$ cat src/rtl/window_pkg.sv
// Shared windowing constants and fixed-point helpers, also used by the FFT input stage.
// Pure definitions, no latency; no flow control.
// Helpers are written over 64-bit signed values so any instantiated width fits.
package window_pkg;

    localparam int DEF_DATA_W = 8;
    localparam int DEF_COEF_W = 8;
    localparam int DEF_FRAC_W = 7;

    // Unity gain in a coefficient with frac_w fractional bits.
    function automatic int one_q(input int frac_w);
        return 1 << frac_w;
    endfunction

    // Round half up, drop frac_w bits, clamp to a data_w-bit signed range.
    function automatic longint round_sat(input longint prod, input int frac_w, input int data_w);
        longint r;
        longint hi;
        longint lo;
        r  = (prod + (longint'(1) << (frac_w - 1))) >>> frac_w;
        hi = (longint'(1) << (data_w - 1)) - 1;
        lo = -hi - 1;
        if (r > hi)
            r = hi;
        else if (r < lo)
            r = lo;
        return r;
    endfunction

endpackage

$ cat src/rtl/window_mac.sv
// Signed sample times unsigned coefficient, rounded and saturated back to DATA_W.
// Combinational, zero latency; no flow control.
// The coefficient is zero-extended so values above 1.0 stay positive.
module window_mac
    import window_pkg::*;
#(
    parameter int DATA_W = DEF_DATA_W,
    parameter int COEF_W = DEF_COEF_W,
    parameter int FRAC_W = DEF_FRAC_W
) (
    input  logic signed [DATA_W-1:0] sample,
    input  logic        [COEF_W-1:0] coef,
    output logic signed [DATA_W-1:0] y
);

    localparam int P = DATA_W + COEF_W + 1;

    logic signed [P-1:0] sample_ext;
    logic signed [P-1:0] coef_ext;
    logic signed [P-1:0] prod;

    assign sample_ext = P'(sample);
    assign coef_ext   = P'($signed({1'b0, coef}));
    assign prod       = sample_ext * coef_ext;
    assign y          = DATA_W'(round_sat(longint'(prod), FRAC_W, DATA_W));

endmodule

$ cat src/rtl/window_stream.sv
// Streaming window stage: per-position coefficient multiply, round, saturate, frame index tagging.
// Latency 2 cycles (S1 sample/coef register, S2 output register), 1 sample/cycle.
// Both stages advance only when the output is empty or taken; s_ready mirrors that enable.
module window_stream
    import window_pkg::*;
#(
    parameter int SIZE   = 8,
    parameter int DATA_W = DEF_DATA_W,
    parameter int COEF_W = DEF_COEF_W,
    parameter int FRAC_W = DEF_FRAC_W,
    parameter int IDX_W  = $clog2(SIZE)
) (
    input  logic                     clk,
    input  logic                     rst,
    input  logic                     s_valid,
    output logic                     s_ready,
    input  logic signed [DATA_W-1:0] s_data,
    input  logic                     sync_clr,
    input  logic                     bypass,
    input  logic                     coef_we,
    input  logic        [IDX_W-1:0]  coef_addr,
    input  logic        [COEF_W-1:0] coef_data,
    output logic                     m_valid,
    input  logic                     m_ready,
    output logic signed [DATA_W-1:0] m_data,
    output logic        [IDX_W-1:0]  m_index,
    output logic                     m_last
);

    localparam logic [COEF_W-1:0] ONE      = COEF_W'(one_q(FRAC_W));
    localparam logic [IDX_W-1:0]  LAST_IDX = IDX_W'(SIZE - 1);
    localparam logic [IDX_W:0]    SIZE_X   = (IDX_W + 1)'(SIZE);

    logic        [COEF_W-1:0] coef_tab [SIZE];
    logic        [IDX_W-1:0]  idx;
    logic        [IDX_W-1:0]  cur_idx;
    logic                     en;
    logic                     acc;

    logic                     s1_vld;
    logic signed [DATA_W-1:0] s1_data;
    logic        [COEF_W-1:0] s1_coef;
    logic        [IDX_W-1:0]  s1_idx;
    logic signed [DATA_W-1:0] mac_y;

    assign en      = !m_valid || m_ready;
    assign s_ready = en && !rst;
    assign acc     = s_valid && s_ready;
    assign cur_idx = sync_clr ? '0 : idx;

    always_ff @(posedge clk or posedge rst) begin
        if (rst) begin
            idx <= '0;
        end else if (acc) begin
            idx <= (cur_idx == LAST_IDX) ? '0 : cur_idx + IDX_W'(1);
        end else if (sync_clr) begin
            idx <= '0;
        end
    end

    // Reads happen at acceptance from the registered table, so a same-cycle write is seen next time.
    always_ff @(posedge clk or posedge rst) begin
        if (rst) begin
            for (int i = 0; i < SIZE; i++)
                coef_tab[i] <= ONE;
        end else if (coef_we && ({1'b0, coef_addr} < SIZE_X)) begin
            coef_tab[coef_addr] <= coef_data;
        end
    end

    always_ff @(posedge clk or posedge rst) begin
        if (rst) begin
            s1_vld  <= 1'b0;
            s1_data <= '0;
            s1_coef <= '0;
            s1_idx  <= '0;
        end else if (en) begin
            s1_vld <= acc;
            if (acc) begin
                s1_data <= s_data;
                s1_coef <= bypass ? ONE : coef_tab[cur_idx];
                s1_idx  <= cur_idx;
            end
        end
    end

    window_mac #(
        .DATA_W (DATA_W),
        .COEF_W (COEF_W),
        .FRAC_W (FRAC_W)
    ) u_mac (
        .sample (s1_data),
        .coef   (s1_coef),
        .y      (mac_y)
    );

    always_ff @(posedge clk or posedge rst) begin
        if (rst) begin
            m_valid <= 1'b0;
            m_data  <= '0;
            m_index <= '0;
            m_last  <= 1'b0;
        end else if (en) begin
            m_valid <= s1_vld;
            if (s1_vld) begin
                m_data  <= mac_y;
                m_index <= s1_idx;
                m_last  <= (s1_idx == LAST_IDX);
            end
        end
    end

endmodule

$ cat config.mk
export PLATFORM = ihp-sg13g2
export DESIGN_NAME = window_stream
export DESIGN_NICKNAME = d
export VERILOG_FILES = /design/src/rtl/window_pkg.sv /design/src/rtl/window_mac.sv /design/src/rtl/window_stream.sv
export SDC_FILE = /design/constraint.sdc
export NUM_CORES = 1
export LEC_CHECK = 0
export BUFFER_PORTS_ARGS = -buffer_cell sg13g2_buf_2
export CAP_MARGIN = 10
export CORE_ASPECT_RATIO = 0.9
export CORE_MARGIN = 20
export CORE_UTILIZATION = 42
export DETAILED_ROUTE_END_ITERATION = 7
export GPL_TIMING_DRIVEN = 1
export PLACE_DENSITY_LB_ADDON = 0.3
export RECOVER_POWER = 25
export SYNTH_ARGS = -nofsm -noshare
export SYNTH_HDL_FRONTEND = slang
export SYNTH_SLANG_ARGS = --single-unit
$ cat constraint.sdc
create_clock -name clk -period 4.3 [get_ports clk]
set_input_delay 0.215 -clock clk [delete_from_list [all_inputs] [get_ports clk]]
set_output_delay 0.215 -clock clk [all_outputs]
set_load 0.005 [all_outputs]
---- Word-level counts from Yosys, hierarchy flattened ----
Index checks and enable logic that the tools add are counted.
word-level totals
  register bits after elaboration ......... 100
  output and inout port bits .............. 14
  bits of input ports ..................... 26
  word-level logic and storage cells ...... 49
cells by class
  multipliers ............................. 1
  add/subtract/negate cells ............... 2
  reductions and logical operators ........ 8
  multiplexer cells ....................... 12
  magnitude comparators ................... 5
  eq/ne operators ......................... 2
  bitwise logic cells ..................... 2
operators by type and width
  operator                                                        count
  bitwise mux 64 bit                                              1
  2-to-1 mux 8 bit                                                6
  binary-select mux 8 bit (select 3 bit)                          1
  demux 8 bit (select 3 bit)                                      1
  adder 17 x 8 -> 18 bit, second input constant                   1
  multiplier 8 x 9 -> 17 bit                                      1
  greater-than comparator 11 x 8 -> 1 bit, second input constant  1
  less-than comparator 11 x 8 -> 1 bit, second input constant     1
  2-to-1 mux 3 bit                                                3
  >= comparator 4 bit, second input constant                      2
  NOT 3 -> 4 bit                                                  2
  equality test 3 bit, second input constant                      2
  less-than comparator 4 x 1 -> 1 bit, second input constant      1
  AND reduction 2 bit                                             2
  adder 3 x 1 -> 3 bit, second input constant                     1
  logical AND 1 bit                                               3
  logical NOT 1 bit                                               2
  logical OR 1 bit                                                1

---- Logic depth before layout (Yosys ltp) ----
Gate-level depths: netlist of run 1.
  depth after elaboration ................. 6
  mapped depth ............................ 19
  gate-level depth less buffers ........... 15

---- Cells and area by module ----
From an unflattened synthesis of run 1, not the netlist that was laid out.
second synthesis, totals
  cell total of the unflattened synthesis .. 841
  area total of the unflattened synthesis .. 13,260.9 µm²
by module, submodules not included
  module         sequential area each (µm²)  instances  cells an instance  area an instance (µm²)
  window_stream  4,898.9                     1          353                8,139.4
  window_mac     0.0                         1          488                5,121.6

---- Worst setup path before layout of run 1 ----
Ideal clock, no wire load.
  kind .................................... input port to flip-flop
  start point ............................. in rst
  end point ............................... reg s1_data[0]
  library setup time ...................... 130 ps
  required time ........................... 4,170 ps
  cell stages on the path ................. 7
  path slack .............................. 1,605 ps
  path buffers ............................ 2
  data arrival time ....................... 2,565 ps
  cell sequence ........................... inv_1 > and2_1 > and2_1 > buf_1 > buf_1 > nand2_1 > o21ai_1
on the way
  word-level cells in the longest chain between the ends .. 4
ends and longest elaborated chain
  item                                  line                 source
  start: declaration                    window_stream.sv:14  input logic rst,
  logical NOT 1 bit (no source line)    --
  logical AND 1 bit                     window_stream.sv:47  assign s_ready = en && !rst;
  named net s_ready                     window_stream.sv:16  output logic s_ready,
  logical AND 1 bit                     window_stream.sv:48  assign acc = s_valid && s_ready;
  AND reduction 2 bit (no source line)  --
  end signal: assignment                window_stream.sv:80  s1_data <= s_data;
  end: declaration                      window_stream.sv:41  logic signed [DATA_W-1:0] s1_data;
The timed path passes the listed nets, and every way through them passes these cells.
A chain may end at the register's enable or synchronous reset.

---- Worst setup path in the final report of run 1 ----
  start point ............................. reg s1_coef[2]
  end point ............................... reg m_data[2]
on the way
  word-level cells in the longest chain between the ends .. 5
ends and longest elaborated chain
  item                                  line                  source
  start: declaration                    window_stream.sv:42   logic [COEF_W-1:0] s1_coef;
  start signal: assignment              window_stream.sv:81   s1_coef <= bypass ? ONE : coef_tab[cur_idx];
  multiplier 8 x 9 -> 17 bit (*)        window_mac.sv:24      assign prod = sample_ext * coef_ext;
  adder 17 x 8 -> 18 bit (*)            window_pkg.sv:20      r = (prod + (longint'(1) << (frac_w - 1))) >>> frac_w;
  less-than comparator 11 x 8 -> 1 bit  window_pkg.sv:25      else if (r < lo)
  2-to-1 mux 8 bit                      window_pkg.sv:25
  2-to-1 mux 8 bit (*)                  window_pkg.sv:23      if (r > hi)
  end signal: assignment                window_stream.sv:106  m_data <= mac_y;
  end: declaration                      window_stream.sv:25   output logic signed [DATA_W-1:0] m_data,
Every way passes the cells marked *; elsewhere a longest branch is shown, timed or not.

==> results of run 1 <==
-- how the worst max path moves through the flow --
stage / from / to / slack, ns / depth (start not counted)
floorplan: rst / s1_data[0] / 1.61 / 7
global placement: s1_coef[2] / m_data[3] / 1.05 / 17
detailed placement: s1_coef[2] / m_data[3] / 0.90 / 17
CTS: s1_coef[2] / m_data[2] / 0.88 / 17
global route: s1_coef[2] / m_data[3] / 0.53 / 17
finish: s1_coef[2] / m_data[2] / 0.81 / 17
-- cells in the final DEF, fill, tap and decap left out, types with 15 or more instances in the layout --
cell type  instances
nand4_1           16
nor2_1            40
o21ai_1           97
a21oi_1           30
buf_16            16
nor3_1            21
nand2_1          112
inv_1             37
a22oi_1           15
nand3_1           17
nand2b_1          31
xnor2_1           49
xor2_1            26
and2_1            18
buf_1             70
dfrbpq_1         100
mux2_1            80
buf_2             34
nor2b_1           27
-- layout make-up --
class                           instances  area, sq um
Sequential cell                       100         4900
Multi-Input combinational cell        658         7350
Timing Repair Buffer                  104          816
Inverter                               25          136
Clock buffer                           17          749
Fill cell                            1839        16300
Clock inverter                         12         65.3
-- report_power, final --
group / switching (W) / internal, W / total (W)
clock: 0.000282 / 0.000566 / 0.000849
combinational: 0.000775 / 0.000606 / 0.00138
sequential: 0.0000846 / 0.00151 / 0.00159
total: 0.00114 / 0.00268 / 0.00382
-- state kept, by name (all words and copies together), names as in the netlist --
| name | flops |
|---|---|
| m_data | 8 |
| coef_tab | 64 |
| s1_vld | 1 |
| s1_coef | 8 |
| s1_idx | 3 |
| m_index | 3 |
| idx | 3 |
| m_valid | 1 |
| s1_data | 8 |
| m_last | 1 |
-- metal layers --
layer	wire [um]	vias to the layer above	track usage, %
Metal1	-	3130	-
Metal2	11800	2641	16.2
Metal3	11500	61	11.9
Metal4	327	2	0
Metal5	26	-	0
-- kinds of logic after synthesis --
logic type	after synthesis	share of synthesized area, %
buf+inv	96	7.33
flops	100	37.1
mux	87	13.0
xor+xnor	75	8.24
simple gates	323	21.2
compound gates	173	13.2
-- critical path, cell delays in order (launching register included) --
cell,delay [ns]
dfrbpq_1,0.27
buf_1,0.21
a22oi_1,0.11
o21ai_1,0.24
xor2_1,0.19
xnor2_1,0.15
xor2_1,0.15
xnor2_1,0.14
xnor2_1,0.18
nor3_1,0.25
nor4_1,0.14
nor4_2,0.33
o21ai_1,0.22
a221oi_1,0.22
nand3b_1,0.18
buf_1,0.19
o21ai_1,0.10
o21ai_1,0.10
-- through the flow --
stage	utilization, %	cells	setup WS (ns)	hold slack (ns)
detailed placement	43.5	887	0.896	0.276
global route	46.2	916	0.533	0.0369
CTS	46.2	916	0.880	0.0644
finish	46.2	916	0.814	0.0798
floorplan	-	854	1.61	0.260
global placement	43.5	887	1.05	0.272
==> reports/results.ini, run 1 <==
[run_status]
status = complete, but fails checks
violations = max-fanout violations

[finish]
insertedDiodeCount = 0
area_delta_synth_final_pct = 6.04
layout-drive-gt1-share_pct = 6.66
final_area_sq_um = 14000
layout.nets = 932

[drt]
via_count = 5834
drt_pass1_iterations = 4
drt-total-wl_um = 23700
drc_errors = 0
via_per_inst = 6.37
wl_per_cell_um = 25.9
drt_iter0_markers = 246
drt.antenna.violating_nets = 0

[sta]
worstMarginPinSlew_ns = 0.909
fanout_violations = 1
finalWorstPathRequiredPeriod_ns = 3.49
drv_slew = 0
final.period_utilization_pct = 81.1
max-slew-margin-rel_pct = 63.8
clock.fmax_mhz = 287
rsz0062_at_grt = false
hold_viol = 0
fin_tns_setup_ns = 0
final-setup-viol-count = 0
finalClockSkew_ns = 0.0248

[logic_synthesis]
synth_area_leader_cell = dfrbpq_1
synth_flop_cell = dfrbpq_1
ys_seq_area_share_pct = 37.1
synth.area.top_cells = dfrbpq_1 (37%), mux2_1 (11%), o21ai_1 (6.7%)
syn_area_sq_um = 13200
synth.distinct_cells = 34
syn-num-nets = 880
synth_seq_cells = 100
yosysMostFrequentCell = nand2_1
synthTopCellsByCount = nand2_1 (112), dfrbpq_1 (100), o21ai_1 (97)
synth_cells = 854
avgSynthCellArea_sq_um = 15.5
synth_top_cell_area_share_pct = 37.1
yosysWarnings = 1

[die]
dieHeight_um = 208
io_pins = 40
rows = 43
coreArea_sq_um = 30300
die_w_um = 227
taps = 0
die_area_sq_um = 47300
start_util_pct = 43.6

[min_path]
min_from = s_data[1]
hp-class = primary input to flip-flop
whs_path_depth = 3
hold_end = s1_data[1]

[pwr]
total_power_w = 0.00382
p_leak_nw = 1090
p_per_area_nw_per_um2 = 273
irDropWorstVdd_v = 0.0115

[clock_network]
ctsResizeCount = 0
clockBufferDepth = 2
root_buffer = buf_8
postCtsSetupBuffers = 0
clk_latency_ns = 0.31
clock-sinks = 100
h-tree-depth = 4
cts_buffers = 17
ctsHoldBuffers = 0
cts.reportedPaths.clkPinSlew_ns = 0.03
cts_tree = done

[grt]
grt_usage_pct = 6.92
grt_pass1_vias = 6078
antenna_found_initial = 0
grt_pass1_wl_um = 38200
grt_max_degree = 17
overflow = 0

[placement]
place_area_sq_um = 13200
gp_congestion = 0.498
dpl.hpwl_um = 18800
port_buffers = 39

[critical_path]
reg2regPathDepth = 17
rr_startpoint = s1_coef[2]
worstPathArrival_ns = 3.66
critPathKind = flip-flop to flip-flop
cp_max_fo = 8
crit_required_ns = 4.48
ff2ff_setup_slack_ns = 0.81
r2r_end = m_data[2]
start_kind = flip-flop
end_kind = flip-flop

[flow_run]
max-cap-violations = 0

No activity file was read; power rests on OpenSTA's default activity.
==> run 2: changes to the inputs <==
ABC_AREA = 1   (was not set)
clock period = 3.2 ns   (was 4.3 ns; I/O delays follow)
==> run 2 against run 1 <==
The run still ends with max-fanout violations unresolved. Clock power increased by 34%. Total power is 35% higher. Cell count up 7.8%. Combinational power up 38%. Via count fell by 1.4%. Maximum frequency increased by 25%. Final area fell by 5.3%. Register-to-register slack worse by 0.39 ns. Die area fell by 5.5%. Setup slack got worse by 0.39 ns. Flip-flop and latch count unchanged. Non-clock buffer count decreased by 8.
==> reports/results.ini, run 2 <==
[logic_synthesis]
syn_area_sq_um = 12300
synth_seq_cells = 100
ys_seq_area_share_pct = 39.8
yosysMostFrequentCell = nand2_1
avgSynthCellArea_sq_um = 13.6
yosysWarnings = 1
synth_area_leader_cell = dfrbpq_1
synth.area.top_cells = dfrbpq_1 (40%), nand2_1 (10%), xnor2_1 (6.8%)
synth.distinct_cells = 31
synth_cells = 903
synth_top_cell_area_share_pct = 39.8
synthTopCellsByCount = nand2_1 (171), dfrbpq_1 (100), inv_1 (97)
synth_flop_cell = dfrbpq_1
syn-num-nets = 929

[grt]
grt_usage_pct = 6.67
grt_max_degree = 17
overflow = 0
grt_pass1_vias = 5857
grt_pass1_wl_um = 35100
antenna_found_initial = 0

[pwr]
p_comb_share_pct = 37.0
irDropWorstVdd_v = 0.0174
p_per_area_nw_per_um2 = 390
intPower_w = 0.00360
power.switching_w = 0.00157
total_power_w = 0.00518
seqPwrFrac_pct = 40.9
p_sw_share_pct = 30.4
p_leak_nw = 1020
p_clk_share_pct = 22.1

[flow_run]
max-cap-violations = 0

[min_path]
hp-class = primary input to flip-flop
hold_end = coef_tab[18]
whs_path_depth = 3
min_from = coef_data[2]

[die]
start_util_pct = 43.1
die_area_sq_um = 44700
taps = 0
io_pins = 40
dieHeight_um = 203
rows = 42
die_w_um = 221
coreArea_sq_um = 28600

[finish]
insertedDiodeCount = 0
layout_commonest_cell = nand2_1
layout.nets = 1003
utilization_pct = 46.5
final_cell_mix = nand2_1 (171), inv_1 (109), dfrbpq_1 (100)
top_register = coef_tab
largest_register_ffs = 64
area_delta_synth_final_pct = 7.73
layout-drive-gt1-share_pct = 11.2

[clock_network]
clock-sinks = 100
cts_tree = done
clockBufferDepth = 2
root_buffer = buf_8
cts.reportedPaths.clkPinSlew_ns = 0.03
ctsResizeCount = 0
h-tree-depth = 4
clk_latency_ns = 0.30
cts_buffers = 17

[critical_path]
start_kind = flip-flop
reg2regPathDepth = 19
critPathKind = flip-flop to flip-flop
ff2ff_setup_slack_ns = 0.42
cp_max_fo = 7
rr_startpoint = s1_data[6]
r2r_end = m_data[6]
crit_required_ns = 3.37
worstPathArrival_ns = 2.94
end_kind = flip-flop

[run_status]
violations = max-fanout violations
status = complete, but fails checks

[sta]
hold_viol = 0
worstMarginPinSlew_ns = 0.385
fin_tns_setup_ns = 0
clock.fmax_mhz = 360
finalWorstPathRequiredPeriod_ns = 2.78
max-slew-margin-rel_pct = 84.6
final.period_utilization_pct = 86.8
rsz0062_at_grt = false
drv_slew = 0
final-setup-viol-count = 0
fanout_violations = 1
finalClockSkew_ns = 0.0131

[placement]
gp_congestion = 0.513
port_buffers = 39
dpl.hpwl_um = 17300

[drt]
drt-total-wl_um = 22000
wl_per_cell_um = 22.3
via_per_inst = 5.83
via_count = 5752
drc_errors = 0
drt_iter0_markers = 197
drt.antenna.violating_nets = 0
drt_pass1_iterations = 4

-- run 2: cell types whose count changed in the layout (fill, tap and decap cells not counted), sizes merged, moves of 11 or more --
cell | before | now
a21oi | 34 | 68
nor2 | 40 | 64
o21ai | 97 | 78
nand2 | 115 | 206
and2 | 18 | 7
nor3 | 21 | 6
inv | 37 | 118
mux2 | 80 | 6
nand3 | 17 | 75
a221oi | 13 | 2
or2 | 13 | 0
a21o | 14 | 3
nand4 | 16 | 2
-- run 2: layout make-up --
class                      count  area [sq um]
clock inverter                12          65.3
multi-input combinational    656          6180
timing repair buffer          96           775
sequential                   100          4900
clock buffer                  17           749
fill                        1750         15300
inverter                     106           611
-- run 2: stage by stage --
stage          hold slack [ns]  instances  setup slack [ns]  area [sq um]
2_1_floorplan            0.259        903             0.960         12300
3_3_place_gp             0.276        957             0.438         12400
3_5_place_dp             0.280        957             0.390         12400
4_1_cts                 0.0143        986             0.382         13300
5_1_grt                0.00119        987            0.0779         13300
6_report                0.0322        987             0.421         13300
-- run 2: metal layers --
metal	vias up	wire (um)	global-route usage [%]
Metal5	-	0	0
Metal4	0	435	0
Metal3	69	10300	11.5
Metal2	2559	11200	15.6
Metal1	3124	-	-
-- run 2: worst max path at each step --
stage	slack, ns	depth (start not counted)	startpoint	to
finish	0.42	19	s1_data[6]	m_data[6]
global route	0.08	19	s1_data[6]	m_data[1]
CTS	0.38	20	s1_data[7]	m_data[6]
detailed placement	0.39	19	s1_data[6]	m_data[6]
global placement	0.44	19	s1_data[6]	m_data[1]
floorplan	0.96	22	s1_coef[2]	m_data[0]
-- run 2: power by group through the flow --
stage / Sequential, W / Clock [W] / Combinational (W)
after floorplan: 0.00209 / 0 / 0.00170
after global placement: 0.00213 / 0 / 0.00188
after detailed placement: 0.00213 / 0 / 0.00191
after CTS: 0.00212 / 0.00116 / 0.00192
after global routing: 0.00214 / 0.00121 / 0.00213
final: 0.00212 / 0.00114 / 0.00191
-- run 2: timing repair --
item	in CTS	in global routing
hold buffers	0	1
setup buffers	0	0
endpoints found under the hold margin	0	1
-- run 2: logic make-up after synthesis --
family	after synthesis	synth area share, %
and+or+nand+nor	407	27.3
AOI/OAI and AO/OA	168	13.1
buffers and inverters	147	10.1
DFF	100	39.8
xor gates and xnor gates	75	8.83
muxes	6	0.883
-- run 2: worst max-delay path, stage by stage (launching register included) --
cell and delay, ns:
dfrbpq_1 0.24, buf_1 0.16, nand2_2 0.08, xnor2_1 0.12
xnor2_1 0.13, xnor2_1 0.16, xnor2_1 0.15, xnor2_1 0.18
a21oi_1 0.14, xnor2_1 0.15, xnor2_1 0.15, xnor2_1 0.16
nand2_2 0.06, nand2_2 0.07, nand2_2 0.05, nand2_2 0.05
nand4_1 0.07, nand4_1 0.34, nand2_1 0.12, a21oi_2 0.07
